**src/rtl/spi_device_responder.sv**
```systemverilog
// spi_device_responder: mode-0 MSB-first SPI target, oversampled in clk_sys_i, with RX valid/ready and a one-entry TX holding register
module spi_device_responder #(
    parameter logic [7:0] TxIdleByte = 8'hFF
) (
    input  logic       clk_sys_i,
    input  logic       rst_sys_i,
    input  logic       spi_sck_i,
    input  logic       spi_cs_ni,
    input  logic       spi_mosi_i,
    output logic       spi_miso_o,
    output logic       spi_miso_en_o,
    output logic [7:0] rx_data_o,
    output logic       rx_valid_o,
    input  logic       rx_ready_i,
    output logic       rx_overflow_o,
    input  logic [7:0] tx_data_i,
    input  logic       tx_valid_i,
    output logic       tx_ready_o,
    output logic       tx_underrun_o
);
    logic [2:0] sck_q, cs_q;
    logic [1:0] mosi_q;
    logic [2:0] bit_cnt;
    logic [7:0] rx_shift, rx_byte, tx_shift, tx_next, hold_data;
    logic       sck_rise, sck_fall, cs_low, cs_fall;
    logic       rx_done, rx_load, tx_load, tx_shift_en, tx_accept;

    always_comb begin
        sck_rise    = sck_q[1] & ~sck_q[2];
        sck_fall    = ~sck_q[1] & sck_q[2];
        cs_low      = ~cs_q[1];
        cs_fall     = cs_low & cs_q[2];
        rx_byte     = {rx_shift[6:0], mosi_q[1]};
        rx_done     = cs_low & sck_rise & (bit_cnt == 3'd7);
        rx_load     = rx_done & (~rx_valid_o | rx_ready_i);
        tx_load     = cs_fall | (cs_low & sck_fall & (bit_cnt == 3'd0));
        tx_shift_en = cs_low & sck_fall & (bit_cnt != 3'd0);
        tx_accept   = tx_valid_i & tx_ready_o;
        // tx_ready_o doubles as the holding-register-empty flag
        tx_next     = tx_load ? (tx_ready_o ? TxIdleByte : hold_data) :
                      tx_shift_en ? {tx_shift[6:0], 1'b0} : tx_shift;
    end

    always_ff @(posedge clk_sys_i) begin
        if (rst_sys_i) begin
            sck_q         <= 3'b000;
            cs_q          <= 3'b111;
            mosi_q        <= 2'b00;
            bit_cnt       <= 3'd0;
            rx_shift      <= 8'h00;
            tx_shift      <= 8'h00;
            hold_data     <= 8'h00;
            spi_miso_o    <= 1'b0;
            spi_miso_en_o <= 1'b0;
            rx_data_o     <= 8'h00;
            rx_valid_o    <= 1'b0;
            rx_overflow_o <= 1'b0;
            tx_ready_o    <= 1'b1;
            tx_underrun_o <= 1'b0;
        end else begin
            sck_q         <= {sck_q[1:0], spi_sck_i};
            cs_q          <= {cs_q[1:0], spi_cs_ni};
            mosi_q        <= {mosi_q[0], spi_mosi_i};
            // CS high discards any partial byte and aborts framing
            bit_cnt       <= cs_low ? bit_cnt + {2'b00, sck_rise} : 3'd0;
            rx_shift      <= !cs_low ? 8'h00 : sck_rise ? rx_byte : rx_shift;
            tx_shift      <= tx_next;
            spi_miso_o    <= cs_low & tx_next[7];
            spi_miso_en_o <= cs_low;
            rx_data_o     <= rx_load ? rx_byte : rx_data_o;
            rx_valid_o    <= rx_done | (rx_valid_o & ~rx_ready_i);
            rx_overflow_o <= rx_done & rx_valid_o & ~rx_ready_i;
            hold_data     <= tx_accept ? tx_data_i : hold_data;
            tx_ready_o    <= tx_accept ? 1'b0 : (tx_load | tx_ready_o);
            tx_underrun_o <= tx_load & tx_ready_o;
        end
    end
endmodule

```
**config.mk**
```make
export PLATFORM = asap7
export DESIGN_NAME = spi_device_responder
export DESIGN_NICKNAME = d
export VERILOG_FILES = /design/src/rtl/spi_device_responder.sv
export SDC_FILE = /design/constraint.sdc
export NUM_CORES = 1
export LEC_CHECK = 0
export CAP_MARGIN = 20
export CORE_MARGIN = 1
export CORE_UTILIZATION = 60
export CORNER = BC
export CTS_CLUSTER_DIAMETER = 30
export DETAILED_ROUTE_END_ITERATION = 6
export DONT_BUFFER_PORTS = 1
export PLACE_DENSITY_LB_ADDON = 0.08
export SYNTH_ARGS = -nofsm -noshare
export SYNTH_HDL_FRONTEND = slang
export SYNTH_SLANG_ARGS = --single-unit
```
**constraint.sdc**
```tcl
# times in ps, capacitances in fF
create_clock -name clk_sys_i -period 250 [get_ports clk_sys_i]
set_clock_uncertainty 10 [all_clocks]
set_input_delay 12.5 -clock clk_sys_i [delete_from_list [all_inputs] [get_ports clk_sys_i]]
set_output_delay 12.5 -clock clk_sys_i [all_outputs]
set_load 2 [all_outputs]
```
**asap7_excerpts/config.mk**
```make
# Excerpt of asap7/config.mk
# A value set with ?= is a default, which the design's own settings replace.
export DONT_USE_CELLS          = *x1p*_ASAP7* *xp*_ASAP7*
export DONT_USE_CELLS          += SDF* ICG*
export IO_PLACER_H             ?= M4
export IO_PLACER_V             ?= M5
export PLACE_DENSITY ?= 0.60
export MIN_ROUTING_LAYER       ?= M2
export MIN_CLK_ROUTING_LAYER   ?= M4
export MAX_ROUTING_LAYER       ?= M7
```
**asap7_excerpts/tech.lef**
```lef
# Excerpt of asap7/lef/asap7_tech_1x_201209.lef
LAYER M1
  TYPE ROUTING ;
  DIRECTION VERTICAL ;
  PITCH 0.036 ;
  WIDTH 0.018 ;
END M1
LAYER M2
  TYPE ROUTING ;
  DIRECTION HORIZONTAL ;
  WIDTH 0.018 ;
  PITCH 0.045 0.036 ;
END M2
LAYER M3
  TYPE ROUTING ;
  DIRECTION VERTICAL ;
  PITCH 0.036 ;
  WIDTH 0.018 ;
END M3
LAYER M4
  TYPE ROUTING ;
  DIRECTION HORIZONTAL ;
  PITCH 0.048 ;
  WIDTH 0.024 ;
END M4
LAYER M5
  TYPE ROUTING ;
  DIRECTION VERTICAL ;
  PITCH 0.048 ;
  WIDTH 0.024 ;
END M5
LAYER M6
  TYPE ROUTING ;
  DIRECTION HORIZONTAL ;
  PITCH 0.064 ;
  WIDTH 0.032 ;
END M6
LAYER M7
  TYPE ROUTING ;
  DIRECTION VERTICAL ;
  PITCH 0.064 ;
  WIDTH 0.032 ;
  TYPE ROUTING ;
  DIRECTION VERTICAL ;
END M7
# Excerpt of asap7/lef/asap7sc7p5t_28_R_1x_220121a.lef
SITE asap7sc7p5t
  CLASS CORE ;
  SIZE 0.054 BY 0.270 ;
END asap7sc7p5t
```
**asap7_excerpts/setRC.tcl**
```tcl
# Excerpt of asap7/setRC.tcl
# Resistance in kohm and capacitance in fF, per um of wire. Final timing uses extracted values instead.
set_layer_rc -layer M2 -resistance 4.62311E-02 -capacitance 1.84542E-01
set_layer_rc -layer M3 -resistance 3.63251E-02 -capacitance 1.53955E-01
set_layer_rc -layer M4 -resistance 2.03083E-02 -capacitance 1.89434E-01
set_layer_rc -layer M5 -resistance 1.93005E-02 -capacitance 1.71593E-01
set_layer_rc -layer M6 -resistance 1.18619E-02 -capacitance 1.76146E-01
set_layer_rc -layer M7 -resistance 1.25311E-02 -capacitance 1.47030E-01
set_wire_rc -signal -resistance 3.23151E-02 -capacitance 1.73323E-01
set_wire_rc -clock -resistance 5.13971E-02 -capacitance 1.44549E-01
```
**asap7_excerpts/cells.lib**
```liberty
/* Parts of the Liberty data used for synthesis and timing (excerpt, values as in the source).
   Cells: for some kinds of gate, the type with the most instances after synthesis of the first run.
   Some cells of the worst setup path after layout of the first run are included. Some of that
   path's arcs have their delay table, in full. Further tables are examples, with their first few
   index points only. Units and nominal conditions, the same in each file, are given once.
   Everything else is left out. */
/* asap7/lib/NLDM/asap7sc7p5t_INVBUF_RVT_FF_nldm_220122.lib.gz */
library (asap7sc7p5t_INVBUF_RVT_FF_nldm_211120) {
  delay_model : table_lookup;
  capacitive_load_unit (1,ff);
  leakage_power_unit : "1pW";
  time_unit : "1ps";
  voltage_unit : "1V";
  nom_temperature : 0;
  nom_voltage : 0.77;
  operating_conditions (PVT_0P77V_0C) {
    process : 1;
    temperature : 0;
    voltage : 0.77;
  }
  cell (INVx1_ASAP7_75t_R) {
    area : 0.04374;
    leakage_power () {
      value : 32.6162;
    }
    pin (Y) {
      direction : output;
      function : "!A";
    }
    pin (A) {
      direction : input;
      capacitance : 0.683716;
    }
  }
}
/* asap7/lib/NLDM/asap7sc7p5t_OA_RVT_FF_nldm_211120.lib.gz */
library (asap7sc7p5t_OA_RVT_FF_nldm_211120) {
  lu_table_template (delay_template_7x7_x1) {
    variable_1 : input_net_transition;
    variable_2 : total_output_net_capacitance;
  }
  cell (OA211x2_ASAP7_75t_R) {
    area : 0.11664;
    leakage_power () {
      value : 109.87;
    }
    pin (Y) {
      direction : output;
      function : "(A1 * B * C) + (A2 * B * C)";
      timing () {
        related_pin : "A2";
        timing_sense : positive_unate;
        timing_type : combinational;
        cell_rise (delay_template_7x7_x1) {
          index_1 ("5, 10, 20, 40, 80, 160, 320");
          index_2 ("1.44, 2.88, 5.76, 11.52, 23.04, 46.08, 92.16");
          values ( \
            "18.9111, 21.8162, 26.5838, 34.8816, 50.3888, 80.7696, 141.318", \
            "20.1129, 22.9737, 27.7527, 36.0549, 51.5741, 81.9599, 142.505", \
            "22.9453, 25.7867, 30.5321, 38.8452, 54.363, 84.7548, 145.299", \
            "27.1119, 30.025, 34.8583, 43.2293, 58.7488, 89.155, 149.69", \
            "32.6219, 35.5712, 40.3539, 48.7718, 64.4179, 94.6897, 155.235", \
            "39.4536, 42.5448, 47.4759, 55.8553, 71.3019, 101.83, 162.8", \
            "46.9793, 50.5688, 55.9108, 64.4178, 79.9868, 110.3, 170.976" \
          );
        }
      }
    }
    pin (A1) {
      direction : input;
      capacitance : 0.541166;
    }
    pin (A2) {
      direction : input;
      capacitance : 0.570419;
    }
    pin (B) {
      direction : input;
      capacitance : 0.437017;
    }
    pin (C) {
      direction : input;
      capacitance : 0.447261;
    }
  }
}
/* asap7/lib/NLDM/asap7sc7p5t_SIMPLE_RVT_FF_nldm_211120.lib.gz */
library (asap7sc7p5t_SIMPLE_RVT_FF_nldm_250407) {
  lu_table_template (delay_template_7x7) {
    variable_1 : input_net_transition;
    variable_2 : total_output_net_capacitance;
  }
  cell (AND4x1_ASAP7_75t_R) {
    area : 0.10206;
    pin (Y) {
      direction : output;
      function : "(A * B * C * D)";
      timing () {
        related_pin : "C";
        timing_sense : positive_unate;
        timing_type : combinational;
        cell_rise (delay_template_7x7) {
          index_1 ("5, 10, 20, 40, 80, 160, 320");
          index_2 ("0.72, 1.44, 2.88, 5.76, 11.52, 23.04, 46.08");
          values ( \
            "21.228, 24.1138, 28.9572, 37.3467, 52.886, 83.1932, 143.601", \
            "21.9798, 24.868, 29.7015, 38.0986, 53.6316, 83.9564, 144.355", \
            "23.4164, 26.2972, 31.1271, 39.5331, 55.0666, 85.3881, 145.799", \
            "25.615, 28.5882, 33.5261, 42.048, 57.6613, 87.979, 148.364", \
            "29.1102, 32.1489, 37.1619, 45.7675, 61.5482, 92.0354, 152.426", \
            "34.3787, 37.5717, 42.7477, 51.4943, 67.2519, 97.8454, 158.496", \
            "41.9928, 45.6135, 51.1884, 60.309, 76.4172, 107.058, 167.746" \
          );
        }
      }
    }
    pin (A) {
      direction : input;
      capacitance : 0.65759;
    }
    pin (B) {
      direction : input;
      capacitance : 0.613859;
    }
    pin (C) {
      direction : input;
      capacitance : 0.612111;
    }
    pin (D) {
      direction : input;
      capacitance : 0.630056;
    }
  }
  cell (NAND2x1_ASAP7_75t_R) {
    area : 0.08748;
    cell_leakage_power : 73.0228;
    leakage_power () {
      value : 73.0228;
    }
    pin (Y) {
      direction : output;
      function : "(!A) + (!B)";
    }
    pin (A) {
      direction : input;
      capacitance : 1.07898;
    }
    pin (B) {
      direction : input;
      capacitance : 1.08055;
    }
  }
  cell (OR3x1_ASAP7_75t_R) {
    area : 0.08748;
    cell_leakage_power : 72.8067;
    leakage_power () {
      value : 72.8067;
    }
    pin (Y) {
      direction : output;
      function : "(A) + (B) + (C)";
    }
    pin (A) {
      direction : input;
      capacitance : 0.653695;
    }
    pin (B) {
      direction : input;
      capacitance : 0.613187;
    }
    pin (C) {
      direction : input;
      capacitance : 0.646268;
    }
  }
}
/* asap7/lib/NLDM/asap7sc7p5t_SEQ_RVT_FF_nldm_220123.lib */
library (asap7sc7p5t_SEQ_RVT_FF_nldm_220123) {
  power_lut_template (passive_power_template_7x1) {
    variable_1 : input_transition_time;
  }
  cell (DFFHQNx1_ASAP7_75t_R) {
    area : 0.2916;
    leakage_power () {
      value : 150.698;
    }
    pin (QN) {
      direction : output;
      function : "IQN";
    }
    pin (CLK) {
      direction : input;
      capacitance : 0.52201;
      internal_power () {
        when : "(!D * !QN)";
        fall_power (passive_power_template_7x1) {
          index_1 ("5, 10, 20");
          values ( \
            "0.729938, 0.724046, 0.718802" \
          );
        }
      }
    }
    pin (D) {
      direction : input;
      capacitance : 0.62135;
    }
    ff (IQN,IQNN) {
      clocked_on : "CLK";
      next_state : "!D";
    }
  }
}
```
The excerpt's cells in the synthesized netlist of the first run
{"cell_type": "DFFHQNx1", "n": 48, "total_area_um2": 13.997}
{"cell_type": "INVx1", "n": 28, "total_area_um2": 1.225}
{"cell_type": "OA211x2", "n": 26, "total_area_um2": 3.033}
{"cell_type": "NAND2x1", "n": 22, "total_area_um2": 1.925}
{"cell_type": "OR3x1", "n": 15, "total_area_um2": 1.312}
{"cell_type": "AND4x1", "n": 2, "total_area_um2": 0.204}
{"cell_type": "types not in the excerpt (21)", "n": 61, "total_area_um2": 6.386}
{"cell_type": "all cells", "n": 202, "total_area_um2": 28.081}

Slew, load and delay along the final worst setup path of the first run
Extracted parasitics: loads include the wires, and delays are computed at the effective capacitance, not at the whole load.
{"block": "layout_launch", "path_type": "reg2reg", "launch_clk_at_ps": 40.3}
{"cell_type": "DFFHQNx1", "pins": "CLK->QN", "edges": "rise->fall", "input_wire_delay_ps": 0.0, "input_slew_ps": 30.8, "fanout": 4, "load_fF": 4.16, "cell_delay_ps": 51.6, "t_out_ps": 92.0}
{"cell_type": "NOR2x1", "pins": "B->Y", "edges": "fall->rise", "input_wire_delay_ps": 0.5, "input_slew_ps": 32.3, "fanout": 1, "load_fF": 0.71, "cell_delay_ps": 10.5, "t_out_ps": 103.0}
{"cell_type": "AND3x1", "pins": "C->Y", "edges": "rise->rise", "input_wire_delay_ps": 0.1, "input_slew_ps": 13.3, "fanout": 2, "load_fF": 1.79, "cell_delay_ps": 21.8, "t_out_ps": 124.9}
{"cell_type": "AND4x1", "pins": "C->Y", "edges": "rise->rise", "input_wire_delay_ps": 0.1, "input_slew_ps": 15.9, "fanout": 16, "load_fF": 14.19, "cell_delay_ps": 60.3, "t_out_ps": 185.2}
{"cell_type": "OA211x2", "pins": "A2->Y", "edges": "rise->rise", "input_wire_delay_ps": 2.6, "input_slew_ps": 93.7, "fanout": 1, "load_fF": 0.82, "cell_delay_ps": 32.5, "t_out_ps": 220.3}
{"block": "layout_capture", "t_arrival_ps": 220.4, "required_time_ps": 271.7, "setup_slack_ps": 51.3}

==> impl_metrics.ini, run 1 <==
[floorplan]
core_area_um2 = 45.9
start_util = 0.611
rows = 25
io_pins = 29
die_area_um2 = 78.2
die_y_um = 8.84
die_x_um = 8.84

[yosys]
synth_common_cells = DFFHQNx1 (48), INVx1 (28), OA211x2 (26)
yosysMostFrequentCell = DFFHQNx1
netlist_area_um2 = 28.1
synth_warnings = 1
yosys.area.top_type = DFFHQNx1
synth_ff_type = DFFHQNx1
syn_avg_cell_area_um2 = 0.139
syn_inst = 202
synth-async-reset-ratio = 0
seq_area_frac_synth = 0.498
syn_nets = 217
synth.distinct_cells = 27
yosys.area.top_type_share = 0.498
synthTopCellsByArea = DFFHQNx1 (50%), OA211x2 (11%), NAND2x1 (6.9%)
synth_seq_cells = 48

[timing]
period_minus_slack_ps = 199
rsz0062_at_grt = false
holdWs_ps = 1.99
maxSlewHeadroom = 0.691
fin_setup_tns_ps = 0
setup_violations = 0
finalCritPeriodShare = 0.795
worst_slew_pin_slew_ps = 98.8
slew_violations = 0
hold_viol_final = 0
max_freq_mhz = 5030

[routing]
first_iter_violations = 41
wl_m4_um = 35
post-route-drc-count = 0
drt_first_pass_iters = 2
vias_per_cell = 6.27
post_drt_wl_per_cell_um = 1.51
wl_m3_um = 239
num_vias = 1861
wl_m2_um = 157
wl_um = 449
drt.antenna.violating_nets = 0

[global_routing]
grt_pass1_vias = 1846
grt.overflow.total = 0
track_usage = 0.0758
grt_pass1_wl_um = 757
grt_max_degree = 24

[critical_path]
regToRegStartpoint = bit_cnt[1]
rr_endpoint = rx_data_o[7]
path_class = register to register
slowest_stage = AND4x1
r2r_cells = 4
crit_fanout = 16
reg2reg_slack_ps = 51
slowest_delay_ps = 60
critPathTopFamily = simple AND/OR/NAND/NOR gates
critPathLaunchType = register
worstPathCellList = NOR2x1, AND3x1, AND4x1, OA211x2
crit_path_end_kind = register
crit_required_ps = 272
cp.arrival_ps = 220
path_buf_inv = 0

[cells_and_area]
fin_area_um2 = 32.7
num_antenna_cells = 0
area_growth_pct = 16.5
fill_cells = 242
nNetsFinal = 261
drive_gt1_frac = 0.397

[cts]
clk_pin_slew_ps = 31
clockRootBuffer = BUFx2
clock_sinks = 48
hold_buffers = 46
ctsResizeCount = 0
htreeDepth = 2
clock_path_buffers = 2
clock_latency_ps = 42
cts_tree = done
cts_setup_buffers = 0
cts_buffers = 5

[power_and_ir_drop]
p_per_area_mw_per_mm2 = 15700
leakage_nw = 20.0
ir_drop_v = 0.00364
power_uw = 515

[hold_path]
min_path_cells = 5
min_to = rx_overflow_o
min_from = rx_ready_i
min_path_type = primary input to register

[run_status]
status = finished, final reports clean

[placed_design]
place_area_um2 = 28.6
place_hpwl_um = 303
io_buffers = 0
gp_congestion = 0.497

[run]
maxCapViolCount = 0
sequential cells by signal, indices dropped and copies added (netlist names):
register       count
hold_data          8
rx_data_o          8
tx_shift           8
rx_shift           7
bit_cnt            3
cs_q               3
sck_q              3
mosi_q             2
rx_overflow_o      1
rx_valid_o         1
spi_miso_en_o      1
spi_miso_o         1
tx_ready_o         1
tx_underrun_o      1
routing by layer:
metal | vias to the layer above | track usage | share of wire
M7 | - | 0 | 0
M6 | 0 | 0 | 0
M5 | 0 | 0.0273 | 0.036
M4 | 19 | 0.0335 | 0.078
M3 | 81 | 0.168 | 0.53
M2 | 996 | 0.137 | 0.35
M1 | 765 | - | -
how the worst max path moves through the flow:
stage	from	to	depth (start not counted)
after global placement	bit_cnt[0]	rx_data_o[0]	5
after floorplan	bit_cnt[0]	rx_data_o[5]	7
after CTS	bit_cnt[0]	rx_data_o[1]	4
after global routing	bit_cnt[1]	rx_data_o[7]	4
after detailed placement	bit_cnt[0]	rx_data_o[1]	5
final	bit_cnt[1]	rx_data_o[7]	4
layout make-up:
class | count | area, µm² | share of cell area
clock buffers | 7 | 0.671 | 0.0205
clock inverters | 1 | 0.0729 | 0.00223
inverters | 30 | 1.34 | 0.0410
multi-input cells | 114 | 11.7 | 0.359
flip-flops and latches | 48 | 14.0 | 0.428
well taps | 50 | 1.46 | 0.0446
repair buffers | 47 | 3.44 | 0.105
worst reg2reg max path: stages, from the launching register on:
cell      delay [ps]
DFFHQNx1          52
NOR2x1            11
AND3x1            22
AND4x1            60
OA211x2           35
kinds of logic (layout without fill, tap and decap cells):
logic type	after synthesis	after routing	synth area share
AOI/OAI and AO/OA	48	48	0.200
xor gates and xnor gates	2	2	0.0114
buffers and inverters	40	85	0.0836
DFF	48	48	0.498
and+or+nand+nor	64	64	0.207
power breakdown:
part | switching (mW) | internal, mW | total, mW
clock | 0.0912 | 0.0618 | 0.153
combinational | 0.0241 | 0.0294 | 0.0535
sequential | 0.00880 | 0.299 | 0.308
cells in the final DEF, fill, tap and decap left out:
| master | synthesis | final |
|---|---|---|
| INVx2 | 2 | 2 |
| OR3x1 | 15 | 15 |
| OA21x2 | 2 | 2 |
| AOI211x1 | 5 | 5 |
| OR2x2 | 2 | 2 |
| NAND2x1 | 22 | 22 |
| NOR2x1 | 4 | 4 |
| XOR2x2 | 1 | 1 |
| AOI21x1 | 4 | 4 |
| AO21x2 | 1 | 1 |
| BUFx2 | 7 | 52 |
| INVx1 | 28 | 28 |
| AND2x2 | 7 | 7 |
| BUFx12 | 0 | 1 |
| OR4x1 | 1 | 1 |
| AND5x1 | 1 | 1 |
| BUFx3 | 1 | 1 |
| NAND3x1 | 1 | 1 |
| DFFHQNx1 | 48 | 48 |
| AO21x1 | 8 | 8 |
| INVx3 | 0 | 1 |
| XNOR2x2 | 1 | 1 |
| AND3x1 | 8 | 8 |
| AND4x1 | 2 | 2 |
| OA211x2 | 26 | 26 |
| OAI21x1 | 2 | 2 |
| NAND2x2 | 1 | 1 |
per-stage QoR:
| stage | setup WS (ps) | utilization | std cells |
|---|---|---|---|
| 6_report | 51.3 | 0.712 | 297 |
| 4_1_cts | 51.6 | 0.712 | 297 |
| 3_5_place_dp | 50.2 | 0.623 | 243 |
| 5_1_grt | 45.9 | 0.712 | 297 |
| 2_1_floorplan | 69.8 | - | 202 |
| 3_3_place_gp | 55.1 | 0.623 | 243 |
Power figures use the tool's default switching activity.
==> inputs of run 2 (changes only) <==
--- a/config.mk
+++ b/config.mk
@@ -7,7 +7,7 @@
 export LEC_CHECK = 0
 export CAP_MARGIN = 20
 export CORE_MARGIN = 1
-export CORE_UTILIZATION = 60
+export CORE_UTILIZATION = 56
 export CORNER = BC
 export CTS_CLUSTER_DIAMETER = 30
 export DETAILED_ROUTE_END_ITERATION = 6
==> constraint.sdc (replaced) <==
# times in ps, capacitances in fF
create_clock -name clk_sys_i -period 170 [get_ports clk_sys_i]
set_clock_uncertainty 10 [all_clocks]
set_input_delay 8.5 -clock clk_sys_i [delete_from_list [all_inputs] [get_ports clk_sys_i]]
set_output_delay 8.5 -clock clk_sys_i [all_outputs]
set_load 2 [all_outputs]
==> run 2 against run 1 <==
Net effect:
- the flow now finishes with violations (negative hold slack, negative setup slack)
- die area up 5.5%
- combinational power up 94%
- sequential cell count unchanged
==> impl_metrics.ini, run 2 (same netlist as run 1, synthesis figures left out) <==
[floorplan]
rows = 25
start_util = 0.593
die_y_um = 9.08
io_pins = 29
die_area_um2 = 82.5
core_area_um2 = 47.4
die_x_um = 9.08

[routing]
wl_m2_um = 180
post_drt_wl_per_cell_um = 1.54
wl_um = 539
wl_m4_um = 59
wl_m3_um = 274
drt.antenna.violating_nets = 0
post-route-drc-count = 0
highest_layer = M5
first_iter_violations = 59
vias_per_cell = 6.17
drt_first_pass_iters = 4
num_vias = 2158

[global_routing]
grt_pass1_vias = 1988
grt_pass1_wl_um = 851
grt.overflow.total = 0
grt_max_degree = 23
track_usage = 0.0836

[power_and_ir_drop]
ir_drop_v = 0.00644
p_per_area_mw_per_mm2 = 22100
leakage_nw = 24.8

[timing]
finalCritPeriodShare = 1.02
rsz0062_at_grt = true
slew_violations = 0
holdWs_ps = -0.332
setup_violations = 12
max_freq_mhz = 5790
fin_ws_ps = -2.77
maxSlewHeadroom = 0.826
worst_slew_pin_slew_ps = 55.6
hold_viol_final = 1
period_minus_slack_ps = 173

[placed_design]
pre_cts_slack_ps = -3.18
dp.cells = 255
place_hpwl_um = 320
io_buffers = 0
gp_congestion = 0.511

[cells_and_area]
stdcell_count = 350
drive_gt1_frac = 0.523
final_common_cell = BUFx2
final_cell_mix = BUFx2 (87), DFFHQNx1 (48), INVx1 (27)
num_antenna_cells = 0
final_util = 0.790
nNetsFinal = 314
fill_cells = 215
area_growth_pct = 33.4
top_regs = hold_data (8), rx_data_o (8), tx_shift (8)

[cts]
clock_path_buffers = 2
clock_sinks = 48
cts_tree = done
clock_latency_ps = 42
clk_pin_slew_ps = 31
cts_buffers = 5
htreeDepth = 2
clockRootBuffer = BUFx2

[critical_path]
reg2reg_slack_ps = -3
regToRegStartpoint = bit_cnt[0]
r2r_cells = 5
crit_required_ps = 190
critPathLaunchType = register
rr_endpoint = tx_shift[1]
crit_path_end_kind = register
cp.arrival_ps = 192
crit_fanout = 8
path_class = register to register

[hold_path]
min_from = rst_sys_i
min_path_cells = 5
min_path_type = primary input to register
min_to = cs_q[1]

[run]
maxCapViolCount = 0

[run_status]
status = finished, violations left
violations = negative hold slack, negative setup slack
-- run 2: cell count changes in the layout (fill, tap and decap cells not counted), sizes merged --
cell / before / now
INV: 31 / 30
BUF: 54 / 108
-- run 2: layout make-up --
type	count	area [µm²]	area share
repair buffers	100	7.73	0.206
clock buffers	8	0.948	0.0253
multi-input cells	114	12.0	0.320
inverters	30	1.36	0.0362
well taps	50	1.46	0.0389
flip-flops and latches	48	14.0	0.374
-- run 2: critical path: stages (launching register included) --
cell	delay (ps)
DFFHQNx1	50
AND3x2	22
AO21x2	29
OR3x1	24
AND3x1	14
AOI211x1	11
-- run 2: repair_timing --
action	CTS	global route
endpoints found under the setup margin	5	19
pin swaps	1	7
gates cloned	0	1
hold endpoints to repair	31	10
hold buffers	71	11
resized for setup	0	6
setup buffers	2	2
-- run 2: worst max-delay path by stage --
stage,from,to,depth (start not counted)
after floorplan,bit_cnt[0],rx_data_o[5],7
after global placement,bit_cnt[0],rx_data_o[4],6
after detailed placement,bit_cnt[0],rx_data_o[6],6
after CTS,bit_cnt[0],tx_shift[1],6
after global routing,bit_cnt[0],tx_shift[1],5
final,bit_cnt[0],tx_shift[1],5
-- run 2: per-layer routing --
metal,GRT usage,up-vias
M1,-,870
M2,0.171,1134
M3,0.175,131
M4,0.0321,23
M5,0.0281,0
M6,0,0
M7,0,-
-- run 2: stage by stage --
step | TNS (ps) | power (mW) | cell area [µm²]
final | -7.39 | 0.827 | 37.5
after global routing | -63.3 | 0.845 | 37.5
after CTS | 0 | 0.816 | 36.2
after detailed placement | -20.5 | 0.524 | 29.9
after global placement | -5.31 | 0.523 | 29.9
after floorplan | -32.9 | 0.520 | 28.3
-- run 2: power by group --
| group | internal (mW) | switching (mW) |
|---|---|---|
| combinational | 0.0608 | 0.0436 |
| clock | 0.134 | 0.137 |
| sequential | 0.440 | 0.0111 |
==> inputs of run 3 (changes only) <==
--- a/config.mk
+++ b/config.mk
@@ -7,7 +7,7 @@
 export LEC_CHECK = 0
 export CAP_MARGIN = 20
 export CORE_MARGIN = 1
-export CORE_UTILIZATION = 56
+export CORE_UTILIZATION = 60
 export CORNER = BC
 export CTS_CLUSTER_DIAMETER = 30
 export DETAILED_ROUTE_END_ITERATION = 6
==> constraint.sdc (replaced) <==
# times in ps, capacitances in fF
create_clock -name clk_sys_i -period 220 [get_ports clk_sys_i]
set_clock_uncertainty 10 [all_clocks]
set_input_delay 11 -clock clk_sys_i [delete_from_list [all_inputs] [get_ports clk_sys_i]]
set_output_delay 11 -clock clk_sys_i [all_outputs]
set_load 2 [all_outputs]
==> run 3 against run 2 <==
Net effect:
- the run now ends clean
- critical path type unchanged
- first-iteration DRC count shrank 47%
- critical path depth is the same
- total power is 29% lower
- largest power group unchanged
- non-clock buffer count is 43 lower
- sequential cell count is the same
- sequential share of layout area grew 4.4 points
- cell count fell by 12%
==> impl_metrics.ini, run 3 (same netlist as run 1, synthesis figures left out) <==
[cts]
clock_sinks = 48
clockRootBuffer = BUFx2
cts_tree = done
htreeDepth = 2
clk_pin_slew_ps = 32
clock_path_buffers = 2
cts_buffers = 5
ctsResizeCount = 0
clock_latency_ps = 41

[cells_and_area]
final_cell_mix = BUFx2 (58), DFFHQNx1 (48), INVx1 (28)
num_antenna_cells = 0
stdcell_count = 307
final_common_cell = BUFx2
top_regs = hold_data (8), rx_data_o (8), tx_shift (8)
fin_area_um2 = 33.5
nNetsFinal = 271
area_growth_pct = 19.3
drive_gt1_frac = 0.420

[critical_path]
path_class = register to register
critPathLaunchType = register
crit_path_end_kind = register
crit_fanout = 8
crit_required_ps = 251
cp.arrival_ps = 214

[routing]
wl_um = 454
num_vias = 1897
drt_first_pass_iters = 4
vias_per_cell = 6.18
first_iter_violations = 31
wl_m4_um = 43
wl_m3_um = 233
post-route-drc-count = 0
wl_m2_um = 162
drt.antenna.violating_nets = 0
post_drt_wl_per_cell_um = 1.48

[placed_design]
dp.cells = 247
place_hpwl_um = 294
io_buffers = 0
gp_congestion = 0.487
place_area_um2 = 29.0

[floorplan]
die_area_um2 = 78.2
core_area_um2 = 45.9
io_pins = 29
die_x_um = 8.84
start_util = 0.611
rows = 25
die_y_um = 8.84

[global_routing]
grt_pass1_vias = 1815
grt_max_degree = 23
grt.overflow.total = 0
grt_pass1_wl_um = 768
track_usage = 0.0769

[run]
maxCapViolCount = 0

[timing]
maxSlewHeadroom = 0.837
worst_slew_pin_slew_ps = 52.3
period_minus_slack_ps = 183
finalCritPeriodShare = 0.832
slew_violations = 0
setup_violations = 0
max_freq_mhz = 5460
fin_setup_tns_ps = 0
rsz0062_at_grt = false
hold_viol_final = 0

[power_and_ir_drop]
p_per_area_mw_per_mm2 = 17600
ir_drop_v = 0.00298
leakage_nw = 20.5

[hold_path]
min_path_type = primary input to register

[run_status]
status = finished, final reports clean
-- run 3: cell types whose count changed in the layout (fill, tap and decap cells not counted), sizes merged --
cell  previous run  this run
BUF            108        64
INV             30        31
-- run 3: cell type report --
type                            count  area [µm²]
Clock inverter                      1      0.0729
Multi-Input combinational cell    114        11.7
Timing Repair Buffer               57        4.23
Tap cell                           50        1.46
Inverter                           30        1.34
Clock buffer                        7       0.671
Fill cell                         226        12.4
Sequential cell                    48        14.0
-- run 3: final timing paths --
| path | from | end | slack, ps | cells after the start |
|---|---|---|---|---|
| hold / removal | tx_data_i[2] | hold_data[2] | 1 | 4 |
| setup / recovery | bit_cnt[1] | tx_shift[7] | 37 | 5 |
| setup reg to reg | bit_cnt[1] | tx_shift[7] | 37 | 5 |
| hold reg to reg | cs_q[0] | cs_q[1] | 24 | 1 |
-- run 3: through the flow --
step | total power [mW] | setup WS, ps | hold slack [ps] | util
after global placement | 0.403 | 38.3 | -2.71 | 0.631
after detailed placement | 0.403 | 34.0 | -2.26 | 0.631
after global routing | 0.602 | 33.0 | 0.498 | 0.730
after floorplan | 0.401 | 39.8 | 2.98 | -
final | 0.590 | 37.0 | 1.24 | 0.730
after CTS | 0.588 | 36.9 | 0.113 | 0.722
-- run 3: timing repair --
| item | CTS | global route |
|---|---|---|
| hold buffers | 47 | 5 |
| hold endpoints to repair | 30 | 5 |
| endpoints found under the setup margin | 0 | 0 |
| setup buffers | 0 | 0 |
-- run 3: worst max-delay path, stage by stage, from the launching register on --
cell      delay (ps)
DFFHQNx1          51
AND3x1            25
AO21x2            29
NAND3x1           27
OAI21x1           13
OA211x2           28
-- run 3: metal layers --
metal  vias to the layer above  track usage  share of wire
M7                           -            0              0
M6                           0            0              0
M3                          80        0.168           0.51
M1                         785            -              -
M2                        1012        0.144           0.36
M5                           0       0.0240          0.033
M4                          20       0.0351          0.095
-- run 3: report_power, final --
part	switching, mW	internal (mW)
Clock	0.104	0.0703
Sequential	0.00827	0.340
Combinational	0.0304	0.0364
Total	0.143	0.447
